**src/rtl/nd_rr_arb4_pkg.sv**
```systemverilog
// Shared definitions for the four-input round-robin message concentrator.
// Holds the default message field sizes, the port index type and the
// rotating-priority pick helper used by the top-level arbiter.
package nd_rr_arb4_pkg;

  localparam int unsigned NS_MESSAGE_FIFO_SIZE = 4;
  localparam int unsigned NS_ADDRESS_SIZE      = 8;
  localparam int unsigned NS_DATA_SIZE         = 8;
  localparam int unsigned NS_REDUN_SIZE        = 4;

  localparam int unsigned NumPorts = 4;

  typedef logic [1:0] port_idx_t;

  typedef struct packed {
    logic      valid;
    port_idx_t idx;
  } grant_t;

  // First set bit of elig found scanning ptr, ptr+1, ... modulo 4.
  function automatic grant_t rr_pick(input logic [NumPorts-1:0] elig, input port_idx_t ptr);
    grant_t    g;
    port_idx_t n;
    g = '0;
    // Scan from the far end back toward ptr so the last hit is the nearest one.
    for (int k = NumPorts - 1; k >= 0; k--) begin
      n = ptr + port_idx_t'(k);
      if (elig[n]) begin
        g.valid = 1'b1;
        g.idx   = n;
      end
    end
    return g;
  endfunction

endpackage

```
**src/rtl/nd_msg_fifo.sv**
```systemverilog
// Message FIFO for the concentrator: FSZ entries of {addr, data, red}.
// Ports:
//   i_clk, reset            clock and asynchronous active-high reset
//   i_push, i_push_*        write one message (ignored when full)
//   i_pop                   drop the tail message (ignored when empty)
//   o_tail_*                oldest buffered message
//   o_full, o_empty         occupancy flags from the registered count
module nd_msg_fifo
  import nd_rr_arb4_pkg::*;
#(
  parameter int unsigned FSZ = NS_MESSAGE_FIFO_SIZE,
  parameter int unsigned ASZ = NS_ADDRESS_SIZE,
  parameter int unsigned DSZ = NS_DATA_SIZE,
  parameter int unsigned RSZ = NS_REDUN_SIZE
) (
  input  logic           i_clk,
  input  logic           reset,
  input  logic           i_push,
  input  logic [ASZ-1:0] i_push_addr,
  input  logic [DSZ-1:0] i_push_data,
  input  logic [RSZ-1:0] i_push_red,
  input  logic           i_pop,
  output logic [ASZ-1:0] o_tail_addr,
  output logic [DSZ-1:0] o_tail_data,
  output logic [RSZ-1:0] o_tail_red,
  output logic           o_full,
  output logic           o_empty
);

  localparam int unsigned PW = $clog2(FSZ);
  localparam int unsigned MW = ASZ + DSZ + RSZ;

  localparam logic [PW:0]   FullCnt = FSZ[PW:0];
  localparam logic [PW:0]   CntOne  = 1;
  localparam logic [PW-1:0] PtrOne  = 1;

  logic [MW-1:0] r_mem [FSZ];
  logic [PW-1:0] r_wr;
  logic [PW-1:0] r_rd;
  logic [PW:0]   r_cnt;

  logic w_push;
  logic w_pop;

  assign o_full  = (r_cnt == FullCnt);
  assign o_empty = (r_cnt == '0);
  assign w_push  = i_push & ~o_full;
  assign w_pop   = i_pop & ~o_empty;

  assign {o_tail_addr, o_tail_data, o_tail_red} = r_mem[r_rd];

  always_ff @(posedge i_clk or posedge reset) begin
    if (reset) begin
      r_wr  <= '0;
      r_rd  <= '0;
      r_cnt <= '0;
    end else begin
      if (w_push) r_wr <= r_wr + PtrOne;
      if (w_pop)  r_rd <= r_rd + PtrOne;
      unique case ({w_push, w_pop})
        2'b10:   r_cnt <= r_cnt + CntOne;
        2'b01:   r_cnt <= r_cnt - CntOne;
        default: r_cnt <= r_cnt;
      endcase
    end
  end

  // Storage needs no reset: a zero count hides whatever it still holds.
  always_ff @(posedge i_clk) begin
    if (w_push) r_mem[r_wr] <= {i_push_addr, i_push_data, i_push_red};
  end

endmodule

```
**src/rtl/nd_rr_arb4.sv**
```systemverilog
// Four-input, one-output message concentrator. Four inbound four-phase
// channels are granted round-robin into a message FIFO that is replayed on
// one outbound four-phase channel.
// Ports:
//   i_clk, reset                     clock, asynchronous active-high reset
//   ready                            high after the post-reset init cycle
//   rcvN_addr/data/red/req, rcvN_ack inbound channels N = 0..3
//   snd0_addr/data/red/req, snd0_ack outbound channel (fields registered)
module nd_rr_arb4
  import nd_rr_arb4_pkg::*;
#(
  parameter int unsigned FSZ = NS_MESSAGE_FIFO_SIZE,
  parameter int unsigned ASZ = NS_ADDRESS_SIZE,
  parameter int unsigned DSZ = NS_DATA_SIZE,
  parameter int unsigned RSZ = NS_REDUN_SIZE
) (
  input  logic           i_clk,
  input  logic           reset,
  output logic           ready,
  input  logic [ASZ-1:0] rcv0_addr,
  input  logic [DSZ-1:0] rcv0_data,
  input  logic [RSZ-1:0] rcv0_red,
  input  logic           rcv0_req,
  output logic           rcv0_ack,
  input  logic [ASZ-1:0] rcv1_addr,
  input  logic [DSZ-1:0] rcv1_data,
  input  logic [RSZ-1:0] rcv1_red,
  input  logic           rcv1_req,
  output logic           rcv1_ack,
  input  logic [ASZ-1:0] rcv2_addr,
  input  logic [DSZ-1:0] rcv2_data,
  input  logic [RSZ-1:0] rcv2_red,
  input  logic           rcv2_req,
  output logic           rcv2_ack,
  input  logic [ASZ-1:0] rcv3_addr,
  input  logic [DSZ-1:0] rcv3_data,
  input  logic [RSZ-1:0] rcv3_red,
  input  logic           rcv3_req,
  output logic           rcv3_ack,
  output logic [ASZ-1:0] snd0_addr,
  output logic [DSZ-1:0] snd0_data,
  output logic [RSZ-1:0] snd0_red,
  output logic           snd0_req,
  input  logic           snd0_ack
);

  logic                r_ready;
  logic [NumPorts-1:0] r_ack;
  port_idx_t           r_ptr;
  logic                r_snd_req;
  logic [ASZ-1:0]      r_snd_addr;
  logic [DSZ-1:0]      r_snd_data;
  logic [RSZ-1:0]      r_snd_red;

  logic [NumPorts-1:0] w_req;
  logic [NumPorts-1:0] w_elig;
  logic [NumPorts-1:0] w_release;
  logic [NumPorts-1:0] w_grant_oh;
  grant_t              w_pick;
  logic                w_grant;
  logic                w_load;
  logic                w_full;
  logic                w_empty;
  logic [ASZ-1:0]      w_win_addr;
  logic [DSZ-1:0]      w_win_data;
  logic [RSZ-1:0]      w_win_red;
  logic [ASZ-1:0]      w_tail_addr;
  logic [DSZ-1:0]      w_tail_data;
  logic [RSZ-1:0]      w_tail_red;

  assign w_req     = {rcv3_req, rcv2_req, rcv1_req, rcv0_req};
  assign w_elig    = w_req & ~r_ack;
  assign w_release = ~w_req & r_ack;
  assign w_pick    = rr_pick(w_elig, r_ptr);

  // Both decisions use the pre-edge FIFO flags, so a pop never frees room
  // for a push at the same edge and a fresh push is never loaded at once.
  assign w_grant    = r_ready & w_pick.valid & ~w_full;
  assign w_load     = r_ready & ~r_snd_req & ~snd0_ack & ~w_empty;
  assign w_grant_oh = w_grant ? (4'b0001 << w_pick.idx) : 4'b0000;

  always_comb begin
    w_win_addr = rcv0_addr;
    w_win_data = rcv0_data;
    w_win_red  = rcv0_red;
    unique case (w_pick.idx)
      2'd0: begin
        w_win_addr = rcv0_addr;
        w_win_data = rcv0_data;
        w_win_red  = rcv0_red;
      end
      2'd1: begin
        w_win_addr = rcv1_addr;
        w_win_data = rcv1_data;
        w_win_red  = rcv1_red;
      end
      2'd2: begin
        w_win_addr = rcv2_addr;
        w_win_data = rcv2_data;
        w_win_red  = rcv2_red;
      end
      2'd3: begin
        w_win_addr = rcv3_addr;
        w_win_data = rcv3_data;
        w_win_red  = rcv3_red;
      end
    endcase
  end

  nd_msg_fifo #(
    .FSZ(FSZ),
    .ASZ(ASZ),
    .DSZ(DSZ),
    .RSZ(RSZ)
  ) u_fifo (
    .i_clk       (i_clk),
    .reset       (reset),
    .i_push      (w_grant),
    .i_push_addr (w_win_addr),
    .i_push_data (w_win_data),
    .i_push_red  (w_win_red),
    .i_pop       (w_load),
    .o_tail_addr (w_tail_addr),
    .o_tail_data (w_tail_data),
    .o_tail_red  (w_tail_red),
    .o_full      (w_full),
    .o_empty     (w_empty)
  );

  always_ff @(posedge i_clk or posedge reset) begin
    if (reset) begin
      r_ready    <= 1'b0;
      r_ack      <= '0;
      r_ptr      <= '0;
      r_snd_req  <= 1'b0;
      r_snd_addr <= '0;
      r_snd_data <= '0;
      r_snd_red  <= '0;
    end else if (!r_ready) begin
      // Init cycle: come up and do nothing else.
      r_ready <= 1'b1;
    end else begin
      r_ack <= (r_ack & ~w_release) | w_grant_oh;
      if (w_grant) r_ptr <= w_pick.idx + 2'd1;
      if (w_load) begin
        r_snd_addr <= w_tail_addr;
        r_snd_data <= w_tail_data;
        r_snd_red  <= w_tail_red;
        r_snd_req  <= 1'b1;
      end else if (r_snd_req && snd0_ack) begin
        r_snd_req <= 1'b0;
      end
    end
  end

  assign ready     = r_ready;
  assign rcv0_ack  = r_ack[0];
  assign rcv1_ack  = r_ack[1];
  assign rcv2_ack  = r_ack[2];
  assign rcv3_ack  = r_ack[3];
  assign snd0_req  = r_snd_req;
  assign snd0_addr = r_snd_addr;
  assign snd0_data = r_snd_data;
  assign snd0_red  = r_snd_red;

endmodule

```
**config.mk**
```make
export PLATFORM = ihp-sg13g2
export DESIGN_NAME = nd_rr_arb4
export DESIGN_NICKNAME = d
export VERILOG_FILES = /design/src/rtl/nd_rr_arb4_pkg.sv /design/src/rtl/nd_msg_fifo.sv /design/src/rtl/nd_rr_arb4.sv
export SDC_FILE = /design/constraint.sdc
export NUM_CORES = 1
export LEC_CHECK = 0
export ABC_AREA = 1
export BUFFER_PORTS_ARGS = -buffer_cell sg13g2_buf_2
export CAP_MARGIN = 10
export CORE_MARGIN = 20
export CORE_UTILIZATION = 55
export DETAILED_ROUTE_END_ITERATION = 12
export GPL_TIMING_DRIVEN = 0
export PLACE_DENSITY = 0.79
export SLEW_MARGIN = 5
export SYNTH_ARGS = -nofsm -noshare
export SYNTH_HDL_FRONTEND = slang
export SYNTH_SLANG_ARGS = --single-unit
```
**constraint.sdc**
```tcl
create_clock -name i_clk -period 3.2 [get_ports i_clk]
set_clock_uncertainty 0.1 [all_clocks]
set_input_delay 0 -clock i_clk [delete_from_list [all_inputs] [get_ports i_clk]]
set_output_delay 0 -clock i_clk [all_outputs]
set_load 0.01 [all_outputs]
```
==> reports/metrics.cfg, run 1 <==
[outcome]
outcome = finished, violations left
violations = max-fanout violations

[clock_network]
cts_tree = built
h-tree-depth = 5
cts_buffers = 49
cts_setup_buffers = 0
cts.sinks = 115
max-clock-path-buffers = 3
insertion_delay_ns = 0.37
cts-root-buf = buf_8
clkTransAtPathRegs_ns = 0.02

[yosys]
synth_seq_cells = 115
yosysMostFrequentCell = dfrbpq_1
netlist_top_cells_count = 115 x dfrbpq_1, 90 x nand2_1, 64 x a21oi_1, 62 x nor3_1, 61 x nand2_2
yosysTopAreaCell = dfrbpq_1
synth_top_cell_area_share = 0.467
ys.warnings.count = 1
avgSynthCellArea_um2 = 15.2
syn_area_um2 = 12100
synth_cell_types = 29
yosys-top-cells-area = dfrbpq_1 47%, nand2_2 5.5%, nand2_1 5.4%, a21oi_1 4.8%, nor3_1 4.7%
synth-seq-area-share = 0.467
ys.flop_type = dfrbpq_1
synth_cells = 795

[run]
cap_violations = 0

[sta]
hold_violations = 0
tns_ns = 0
finalMaxSlewViolations = 0
period_minus_slack_ns = 3.03
timing.final.crit_share = 0.946
fanout_violations = 1
finalSetupViolations = 0
fmaxAchievable_mhz = 330
maxSlewHeadroom = 0.866
rsz0062_at_grt = no
worst_pin_slew_ns = 0.336

[setup_path]
crit_family = buffers and inverters
ff2ff_setup_slack_ns = 0.17
path_cells = buf_16 > buf_1 > xnor2_1 > inv_1 > a21oi_2 > nor2_1 > nand2_2 > nand2_2 > nand2_2 > nand2_2 > nor2_2 > buf_8 > buf_2 > nand2_1 > nand2_2 > dlygate4sd3_1 > nor3_2 > dlygate4sd3_1 > nor2b_2
timing.critical_path.mode_cell = nand2_2
path_buf_inv = 7
slowest_stage = dlygate4sd3_1
worstPathRequired_ns = 3.35
cp_max_fo = 8
r2r-end = u_fifo.r_mem[2][13]
crit_type = flop to flop
r2r_start = r_ptr[0]
cp-end-kind = flop
setup.worst_path.start_class = flop
ff2ff_path_depth = 19
crit_arrival_ns = 3.18
cpPeakStageDelay_ns = 0.45

[layout]
drive_above_1_share = 0.261
antenna_cells = 0
syn_to_final_growth_pct = 43.7
design.final.nets = 1282
fin_util = 0.816

[global_routing]
grt_pass1_wl_um = 53000
antenna_found_initial = 0
grt_max_degree = 17
grt-ovfl-total = 0
grt_util_all_layers = 0.134
first_global_vias = 7077

[detailed_routing]
ant_nets = 0
vias = 7123
drc_errors = 0
dr.pass1.iters = 5
routed_via_density = 5.91
wl_per_cell_um = 28.9
wl_um = 34900
initialDrtViolationCount = 514

[floorplanning]
initial_core_util = 0.568
dieArea_um2 = 35400
io_pins = 113
die_y_um = 188
coreArea_um2 = 21200
rows = 38
die_w_um = 188
tapCellCount = 0

[place]
place_congestion = 0.568
io_buffers = 112
place_hpwl_um = 23700

[worst_hold_path]
hold_class = primary input to async pin

cells in the final DEF, fill, tap and decap left out:
| cell | instances |
|---|---|
| nand2b_1 | 41 |
| buf_2 | 128 |
| nand2_2 | 61 |
| nor2_2 | 4 |
| and2_1 | 1 |
| nor2b_2 | 32 |
| o21ai_1 | 50 |
| nor3_1 | 62 |
| dlygate4sd3_1 | 105 |
| nor2_1 | 5 |
| buf_1 | 70 |
| nand4_1 | 1 |
| xor2_1 | 1 |
| dfrbpq_1 | 115 |
| nand3_1 | 56 |
| tiehi | 81 |
| nor3_2 | 20 |
| mux2_1 | 1 |
| xnor2_1 | 6 |
| inv_2 | 1 |
| nand2_1 | 90 |
| buf_8 | 38 |
| buf_16 | 17 |
| a21oi_1 | 64 |
| buf_4 | 11 |
| inv_8 | 1 |
| nor2b_1 | 49 |
| a21oi_2 | 2 |
| a21o_1 | 21 |
| inv_1 | 72 |
area by class of cell:
type | instances | area, µm²
Buffer | 51 | 593
Clock buffer | 49 | 1500
Clock inverter | 13 | 70.8
Fill cell | 807 | 3900
Inverter | 61 | 347
Multi-Input combinational cell | 567 | 5490
Sequential cell | 115 | 5630
Tie cell | 81 | 588
Timing Repair Buffer | 269 | 3110
kinds of logic (layout without fill, tap and decap cells):
group,after synthesis,after routing,share of synthesized area
buffers and inverters,112,443,0.0779
other,1,81,0.000601
AO/OA/AOI/OAI,137,137,0.110
flip-flops,115,115,0.467
AND/OR/NAND/NOR,422,422,0.335
XOR/XNOR,7,7,0.00842
multiplexers,1,1,0.00150
per-layer routing:
metal | GRT usage | share of wire | vias to the layer above | wire, µm
Metal5 | 0.00128 | 0.0065 | - | 225
Metal4 | 0.00905 | 0.084 | 16 | 2950
Metal3 | 0.200 | 0.43 | 407 | 14900
Metal2 | 0.341 | 0.48 | 3273 | 16800
Metal1 | - | - | 3427 | -
registers in the layout, summed over array words and instances, names as in the netlist:
signal,count
u_fifo.r_cnt,3
r_ptr,2
snd0_addr,8
u_fifo.r_mem,80
snd0_req,1
u_fifo.r_rd,2
snd0_red,4
snd0_data,8
r_ack,4
u_fifo.r_wr,2
ready,1
worst register-to-register path: stages (launching register included):
cell	delay, ns
dfrbpq_1	0.22
buf_16	0.09
buf_1	0.23
xnor2_1	0.18
inv_1	0.09
a21oi_2	0.09
nor2_1	0.05
nand2_2	0.04
nand2_2	0.05
nand2_2	0.04
nand2_2	0.13
nor2_2	0.14
buf_8	0.12
buf_2	0.21
nand2_1	0.11
nand2_2	0.05
dlygate4sd3_1	0.45
nor3_2	0.06
dlygate4sd3_1	0.41
nor2b_2	0.04
what timing repair did:
item,4_1_cts,5_1_grt
hold buffers,105,0
resized for setup,0,3
hold endpoints to repair,86,0
setup endpoints to repair,0,16
per-stage QoR:
stage / area (µm²) / hold slack (ns) / cells / worst slack (ns)
6_report: 17300 / 0.0563 / 1206 / 0.171
5_1_grt: 17300 / 0.0960 / 1206 / 0.0141
4_1_cts: 17300 / 0.0781 / 1206 / 0.0784
3_5_place_dp: 14000 / 0.128 / 1039 / 0.823
3_3_place_gp: 13700 / 0.121 / 987 / 1.51
2_1_floorplan: 12600 / 0.0426 / 875 / 1.78
worst max path at each step:
stage	from	slack [ns]	endpoint	cells past startpoint
final	r_ptr[0]	0.17	u_fifo.r_mem[2][13]	19
after global routing	r_ptr[0]	0.01	u_fifo.r_mem[3][19]	19
after CTS	r_ptr[0]	0.08	u_fifo.r_mem[2][13]	19
after detailed placement	r_ptr[0]	0.82	u_fifo.r_mem[0][7]	17
after global placement	r_ptr[0]	1.51	u_fifo.r_mem[0][5]	14
after floorplan	r_ptr[0]	1.78	u_fifo.r_mem[0][3]	14
Power of run 1 is not shown: default switching activity piles up to over one toggle a cycle in this logic, so the estimate is an artifact.
==> run 2, diff against run 1 <==
CTS_BUF_LIST = sg13g2_buf_4 sg13g2_buf_8   (was default)
==> run 2 against run 1 <==
The flow still finishes with violations (max-fanout violations). Via count decreased by 3.7%. Register-to-register slack improved by 0.02 ns. Routed wire length decreased by 4.0%. Utilization decreased by 1.6 points. Count of clock-buffer cells in the layout unchanged. Sequential cell count unchanged. Maximum frequency increased by 0.53%.
==> reports/metrics.cfg, run 2 (synthesis gave the netlist of run 1 again) <==
[layout]
fillers = 832  ; was 807
seqCellArea_um2 = 5630  ; unchanged
layout_commonest_cell = buf_2  ; unchanged
drive_above_1_share = 0.262  ; was 0.261
syn_to_final_growth_pct = 40.9  ; was 43.7%
largest_reg_flops = 80  ; unchanged
antenna_cells = 0  ; unchanged
multi_input_area_um2 = 5490  ; unchanged
design.final.nets = 1283  ; was 1,282
final_cell_mix = 129 x buf_2, 115 x dfrbpq_1, 106 x dlygate4sd3_1, 90 x nand2_1, 81 x tiehi  ; was 128 x buf_2, 115 x dfrbpq_1, 105 x dlygate4sd3_1, 90 x nand2_1, 81 x tiehi
top_register = u_fifo.r_mem  ; unchanged
fin_util = 0.801  ; was 0.816

[setup_path]
crit_type = flop to flop  ; unchanged
cpPeakStageDelay_ns = 0.46  ; was 0.45 ns
crit_family = buffers and inverters  ; unchanged
timing.critical_path.mode_cell = nand2_2  ; unchanged
slowest_stage = dlygate4sd3_1  ; unchanged
r2r_start = r_ptr[0]  ; unchanged
cp_max_fo = 8  ; unchanged
worstPathRequired_ns = 3.28  ; was 3.35 ns
path_buf_inv = 7  ; unchanged
crit_arrival_ns = 3.10  ; was 3.18 ns
cp-startpoint = r_ptr[0]  ; unchanged
setup.worst_path.start_class = flop  ; unchanged
cp-end-kind = flop  ; unchanged
path_cells = buf_16 > buf_1 > xnor2_1 > inv_1 > a21oi_2 > nor2_1 > nand2_2 > nand2_2 > nand2_2 > nand2_2 > nor2_2 > buf_8 > buf_2 > nand2_1 > nand2_2 > dlygate4sd3_1 > nor3_2 > dlygate4sd3_1 > nor2b_2  ; unchanged

[floorplanning]
die_w_um = 188  ; unchanged
coreArea_um2 = 21200  ; unchanged
die_y_um = 188  ; unchanged
rows = 38  ; unchanged
initial_core_util = 0.568  ; unchanged
tapCellCount = 0  ; unchanged
io_pins = 113  ; unchanged
dieArea_um2 = 35400  ; unchanged

[worst_hold_path]
hold_class = primary input to flop  ; was primary input to async pin
hold_start = rcv0_data[5]

[clock_network]
cts_buffers = 49  ; unchanged
cts-root-buf = buf_8  ; unchanged
insertion_delay_ns = 0.30  ; was 0.37 ns
h-tree-depth = 5  ; unchanged
cts.sinks = 115  ; unchanged
clkTransAtPathRegs_ns = 0.02  ; about the same
max-clock-path-buffers = 3  ; unchanged
cts_tree = built  ; unchanged

[sta]
timing.final.crit_share = 0.942  ; was 0.946
fmaxAchievable_mhz = 332  ; was 330 MHz
fanout_violations = 1  ; unchanged
period_minus_slack_ns = 3.01  ; was 3.03 ns
finalMaxSlewViolations = 0  ; unchanged
finalSetupViolations = 0  ; unchanged
rsz0062_at_grt = no  ; unchanged
tns_ns = 0  ; unchanged
maxSlewHeadroom = 0.868  ; was 0.866
hold_violations = 0  ; unchanged
worst_pin_slew_ns = 0.330  ; was 0.336 ns

[outcome]
violations = max-fanout violations  ; unchanged
outcome = finished, violations left  ; unchanged

[run]
cap_violations = 0  ; unchanged

[detailed_routing]
wl_per_cell_um = 27.7  ; was 28.9 µm
ant_nets = 0  ; unchanged
wl_um = 33500  ; was 34,900 µm
wl_metal2_um = 16500  ; was 16,800 µm
initialDrtViolationCount = 511  ; was 514
wl_metal4_um = 2390  ; was 2950 µm
routed_via_density = 5.68  ; was 5.91
route.metal3.wl_um = 14500  ; was 14,900 µm
dr.pass1.iters = 5  ; unchanged
drc_errors = 0  ; unchanged
vias = 6860  ; was 7,123

[global_routing]
grt_pass1_wl_um = 50900  ; was 53,000 µm
first_global_vias = 6954  ; was 7,077
grt_max_degree = 17  ; unchanged
antenna_found_initial = 0  ; unchanged
grt_util_all_layers = 0.128  ; was 0.134
grt-ovfl-total = 0  ; unchanged

[place]
place_congestion = 0.568  ; unchanged
place_hpwl_um = 23700  ; unchanged
io_buffers = 112  ; unchanged

[run 2: changes by cell type in the layout (fill, tap and decap cells not counted)]
| cell | delta |
|---|---|
| dlygate4sd3_1 | +1 |
| buf_1 | -1 |
| buf_8 | +16 |
| buf_2 | +1 |
| buf_16 | -16 |
[run 2: what timing repair did]
item / CTS / global route
hold buffers: 106 / 0
gates resized for setup: 0 / 4
setup buffers: 0 / 0
setup endpoints to repair: 0 / 17
hold endpoints to repair: 85 / 0
[run 2: final timing paths]
| kind | to | slack (ns) | cells after the start |
|---|---|---|---|
| setup / recovery | u_fifo.r_mem[2][13] | 0.19 | 19 |
| hold / removal | u_fifo.r_mem[2][9] | 0.02 | 5 |
| setup reg to reg | u_fifo.r_mem[2][13] | 0.19 | 19 |
| hold reg to reg | u_fifo.r_wr[0] | 0.19 | 1 |
| max in group asynchronous | snd0_addr[7] | 2.30 | 5 |
| min in group asynchronous | snd0_addr[1] | 0.15 | 3 |
[run 2: layout make-up]
type | instances | share of cell area
timing repair buffer | 270 | 0.184
buffer | 51 | 0.0349
clock buffer | 49 | 0.0680
tie | 81 | 0.0346
sequential | 115 | 0.331
inverter | 61 | 0.0204
multi-input combinational | 567 | 0.323
clock inverter | 13 | 0.00416
[run 2: routing by layer]
metal / vias up / share of wire / GRT usage
Metal1: 3434 / - / -
Metal2: 3071 / 0.49 / 0.323
Metal3: 349 / 0.43 / 0.196
Metal4: 6 / 0.071 / 0.00805
Metal5: - / 0.0011 / 0
[run 2: worst min-delay path, delay by kind of cell]
kind / cells / cell delay [ns]
buffers and inverters: 1 / 0.05
AND/OR/NAND/NOR: 4 / 0.30
[run 2: stage by stage]
stage | cell area [µm²] | setup WS, ns | cells | hold WS, ns
after floorplan | 12600 | 1.78 | 875 | 0.0426
after global placement | 13700 | 1.51 | 987 | 0.121
after detailed placement | 14000 | 0.823 | 1039 | 0.128
after CTS | 17000 | 0.0735 | 1207 | 0.00115
after global routing | 17000 | 0.0657 | 1207 | 0.0260
final | 17000 | 0.187 | 1207 | 0.0154
Power of run 2 is left out for the same reason.
==> run 3, diff against run 2 <==
ABC_AREA = default   (was 1)
PLACE_DENSITY = 0.81   (was 0.79)
==> run 3 against run 2 <==
The run still ends with max-fanout violations unresolved. Synthesized cell count fell by 56%. Worst setup slack improved by 0.77 ns. Worst hold slack improved by 0.050 ns. Area after synthesis is 17% lower. Final area decreased by 21%. Critical path type unchanged.
==> reports/metrics.cfg, run 3 <==
[place]
io_buffers = 112  ; unchanged
place_hpwl_um = 14900  ; was 23,700 µm
pre_cts_ws_ns = 1.36  ; was 0.823 ns
place_congestion = 0.540  ; was 0.568
place_inst = 566  ; was 1,039
placed_area_um2 = 11800  ; was 14,000 µm²

[layout]
layout_commonest_cell = buf_2  ; unchanged
top_register = u_fifo.r_mem  ; unchanged
fin_util = 0.758  ; was 0.801
final_cell_mix = 123 x buf_2, 115 x dfrbpq_1, 101 x mux2_1, 81 x tiehi, 46 x dlygate4sd3_1  ; was 129 x buf_2, 115 x dfrbpq_1, 106 x dlygate4sd3_1, 90 x nand2_1, 81 x tiehi
design_area_um2 = 13500  ; was 17,000 µm²
instances_no_fill = 674  ; was 1,207
antenna_cells = 0  ; unchanged
syn_to_final_growth_pct = 34.4  ; was 40.9%
fillers = 659  ; was 832
largest_reg_flops = 80  ; unchanged
design.final.nets = 750  ; was 1,283
drive_above_1_share = 0.274  ; was 0.262

[detailed_routing]
dr.pass1.iters = 4  ; was 5
ant_nets = 0  ; unchanged
wl_um = 20900  ; was 33,500 µm
vias = 3871  ; was 6,860
initialDrtViolationCount = 208  ; was 511
routed_via_density = 5.74  ; was 5.68
drc_errors = 0  ; unchanged
wl_per_cell_um = 31.0  ; was 27.7 µm

[power]
irDropWorstVdd_uv = 4700
p_per_area_nw_per_um2 = 508
p_int_mw = 5.26
clock_power_share = 0.175
p_switching_mw = 1.58
seq_power_share = 0.471
combPwrFrac = 0.355
p_total_mw = 6.84
sw_frac_of_total = 0.231
p_leak_nw = 395

[sta]
period_minus_slack_ns = 2.25  ; was 3.01 ns
maxSlewHeadroom = 0.795  ; was 0.868
timing.final.crit_share = 0.702  ; was 0.942
rsz0062_at_grt = no  ; unchanged
timing.final.ws_setup_ns = 0.953  ; was 0.187 ns
hold_violations = 0  ; unchanged
finalMaxSlewViolations = 0  ; unchanged
tns_ns = 0  ; unchanged
finalSetupViolations = 0  ; unchanged
worst_pin_slew_ns = 0.513  ; was 0.330 ns
whs_ns = 0.0659  ; was 0.0154 ns
fmaxAchievable_mhz = 445  ; was 332 MHz
fanout_violations = 1  ; unchanged

[yosys]
yosysTopAreaCell = dfrbpq_1  ; unchanged
yosysMostFrequentCell = dfrbpq_1  ; unchanged
avgSynthCellArea_um2 = 28.6  ; was 15.2 µm²
synth-seq-area-share = 0.562  ; was 0.467
ys.flop_type = dfrbpq_1  ; unchanged
ys.warnings.count = 1  ; unchanged
netlist_top_cells_count = 115 x dfrbpq_1, 101 x mux2_1, 40 x mux4_1, 14 x o21ai_1, 11 x buf_2  ; was 115 x dfrbpq_1, 90 x nand2_1, 64 x a21oi_1, 62 x nor3_1, 61 x nand2_2
synth_cells = 350  ; was 795
synth_top_cell_area_share = 0.562  ; was 0.467
syn_area_um2 = 10000  ; was 12,100 µm²
yosys-top-cells-area = dfrbpq_1 56%, mux2_1 18%, mux4_1 15%, o21ai_1 1.3%, buf_2 1.0%  ; was dfrbpq_1 47%, nand2_2 5.5%, nand2_1 5.4%, a21oi_1 4.8%, nor3_1 4.7%
synth_cell_types = 31  ; was 29
synth_seq_cells = 115  ; unchanged

[setup_path]
crit_arrival_ns = 2.45  ; was 3.10 ns
path_buf_inv = 4  ; was 7
crit_type = flop to flop  ; unchanged
slowest_stage = dlygate4sd3_1  ; unchanged
worstPathRequired_ns = 3.40  ; was 3.28 ns
cp_max_fo = 8  ; unchanged
path_cells = nor2b_2 > a21oi_1 > a22oi_1 > buf_8 > buf_16 > buf_1 > mux4_1 > dlygate4sd3_1 > mux2_1  ; was buf_16 > buf_1 > xnor2_1 > inv_1 > a21oi_2 > nor2_1 > nand2_2 > nand2_2 > nand2_2 > nand2_2 > nor2_2 > buf_8 > buf_2 > nand2_1 > nand2_2 > dlygate4sd3_1 > nor3_2 > dlygate4sd3_1 > nor2b_2
ff2ff_setup_slack_ns = 0.95  ; was 0.19 ns
crit_family = buffers and inverters  ; unchanged
cp-end-kind = flop  ; unchanged
setup.worst_path.start_class = flop  ; unchanged
cpPeakStageDelay_ns = 0.45  ; was 0.46 ns

[outcome]
outcome = finished, violations left  ; unchanged
violations = max-fanout violations  ; unchanged

[clock_network]
cts_buffers = 49  ; unchanged
cts_tree = built  ; unchanged
insertion_delay_ns = 0.42  ; was 0.30 ns
max-clock-path-buffers = 3  ; unchanged
cts.sinks = 115  ; unchanged
h-tree-depth = 5  ; unchanged
cts_setup_buffers = 0  ; unchanged
cts-root-buf = buf_4  ; was buf_8
clkTransAtPathRegs_ns = 0.03  ; was 0.02 ns

[floorplanning]
die_y_um = 175  ; was 188 µm
tapCellCount = 0  ; unchanged
dieArea_um2 = 30600  ; was 35,400 µm²
die_w_um = 175  ; was 188 µm
initial_core_util = 0.564  ; was 0.568
coreArea_um2 = 17800  ; was 21,200 µm²
rows = 35  ; was 38
io_pins = 113  ; unchanged

[run]
cap_violations = 0  ; unchanged

[global_routing]
grt-ovfl-total = 0  ; unchanged
antenna_found_initial = 0  ; unchanged
grt_util_all_layers = 0.0923  ; was 0.128
first_global_vias = 4184  ; was 6,954
grt_pass1_wl_um = 31300  ; was 50,900 µm
grt_max_degree = 17  ; unchanged

[worst_hold_path]
hold_class = primary input to flop  ; unchanged

[run 3: changes by cell type after synthesis, sizes merged, moves of 8 or more]
| cell | before | now |
|---|---|---|
| nor2 | 9 | 1 |
| a21o | 21 | 1 |
| nand2 | 151 | 6 |
| nand3 | 56 | 4 |
| nand2b | 41 | 8 |
| o21ai | 50 | 14 |
| inv | 61 | 7 |
| mux4 | 0 | 40 |
| mux2 | 1 | 101 |
| nor2b | 81 | 3 |
| nor3 | 82 | 4 |
| buf | 51 | 25 |
| a21oi | 66 | 4 |
[run 3: area by class of cell]
cell class                 instances  area, µm²  area share
sequential                       115       5630       0.418
multi-input combinational        202       3980       0.295
timing repair buffer             182       1940       0.144
clock buffer                      49        856      0.0636
tie                               81        588      0.0436
buffer                            25        372      0.0276
clock inverter                    13       70.8     0.00525
inverter                           7       38.1     0.00283
[run 3: final timing paths]
| kind | start | depth (start not counted) | endpoint |
|---|---|---|---|
| max in group asynchronous | reset | 5 | snd0_red[2] |
| min in group asynchronous | reset | 3 | u_fifo.r_rd[0] |
| worst max register to register | r_ack[2] | 9 | u_fifo.r_mem[0][9] |
| worst min-delay path | rcv1_req | 4 | r_ack[1] |
| worst max-delay path | r_ack[2] | 9 | u_fifo.r_mem[0][9] |
| worst min register to register | r_ack[1] | 2 | r_ack[1] |
[run 3: power groups by stage]
stage	sequential, mW	clock (mW)	combinational, mW
floorplan	3.17	0	1.67
global placement	3.20	0	2.08
detailed placement	3.23	0	2.20
CTS	3.22	1.20	2.42
global route	3.27	1.28	2.58
finish	3.22	1.20	2.43
[run 3: routing by layer]
metal   vias up  wire (µm)  global-route usage
Metal5        -          0                   0
Metal4        0        696             0.00384
Metal3      101       8200               0.132
Metal2     1752      12000               0.247
Metal1     2018          -                   -
[run 3: logic make-up after synthesis]
group | count (synthesis) | synth area share
simple gates | 33 | 0.0322
compound gates | 22 | 0.0208
other cells | 1 | 0.000724
mux | 141 | 0.335
xor+xnor | 6 | 0.00869
flops | 115 | 0.562
buf+inv | 32 | 0.0409
[run 3: worst min-delay path: cells and delay by family]
kind	cells	cell delay, ns
compound gates	2	0.10
buf+inv	2	0.43
[run 3: timing repair]
| action | CTS | global route |
|---|---|---|
| resized for setup | 0 | 0 |
| hold buffers | 46 | 0 |
| endpoints found under the hold margin | 91 | 0 |
No activity file was read; power rests on OpenSTA's default activity.
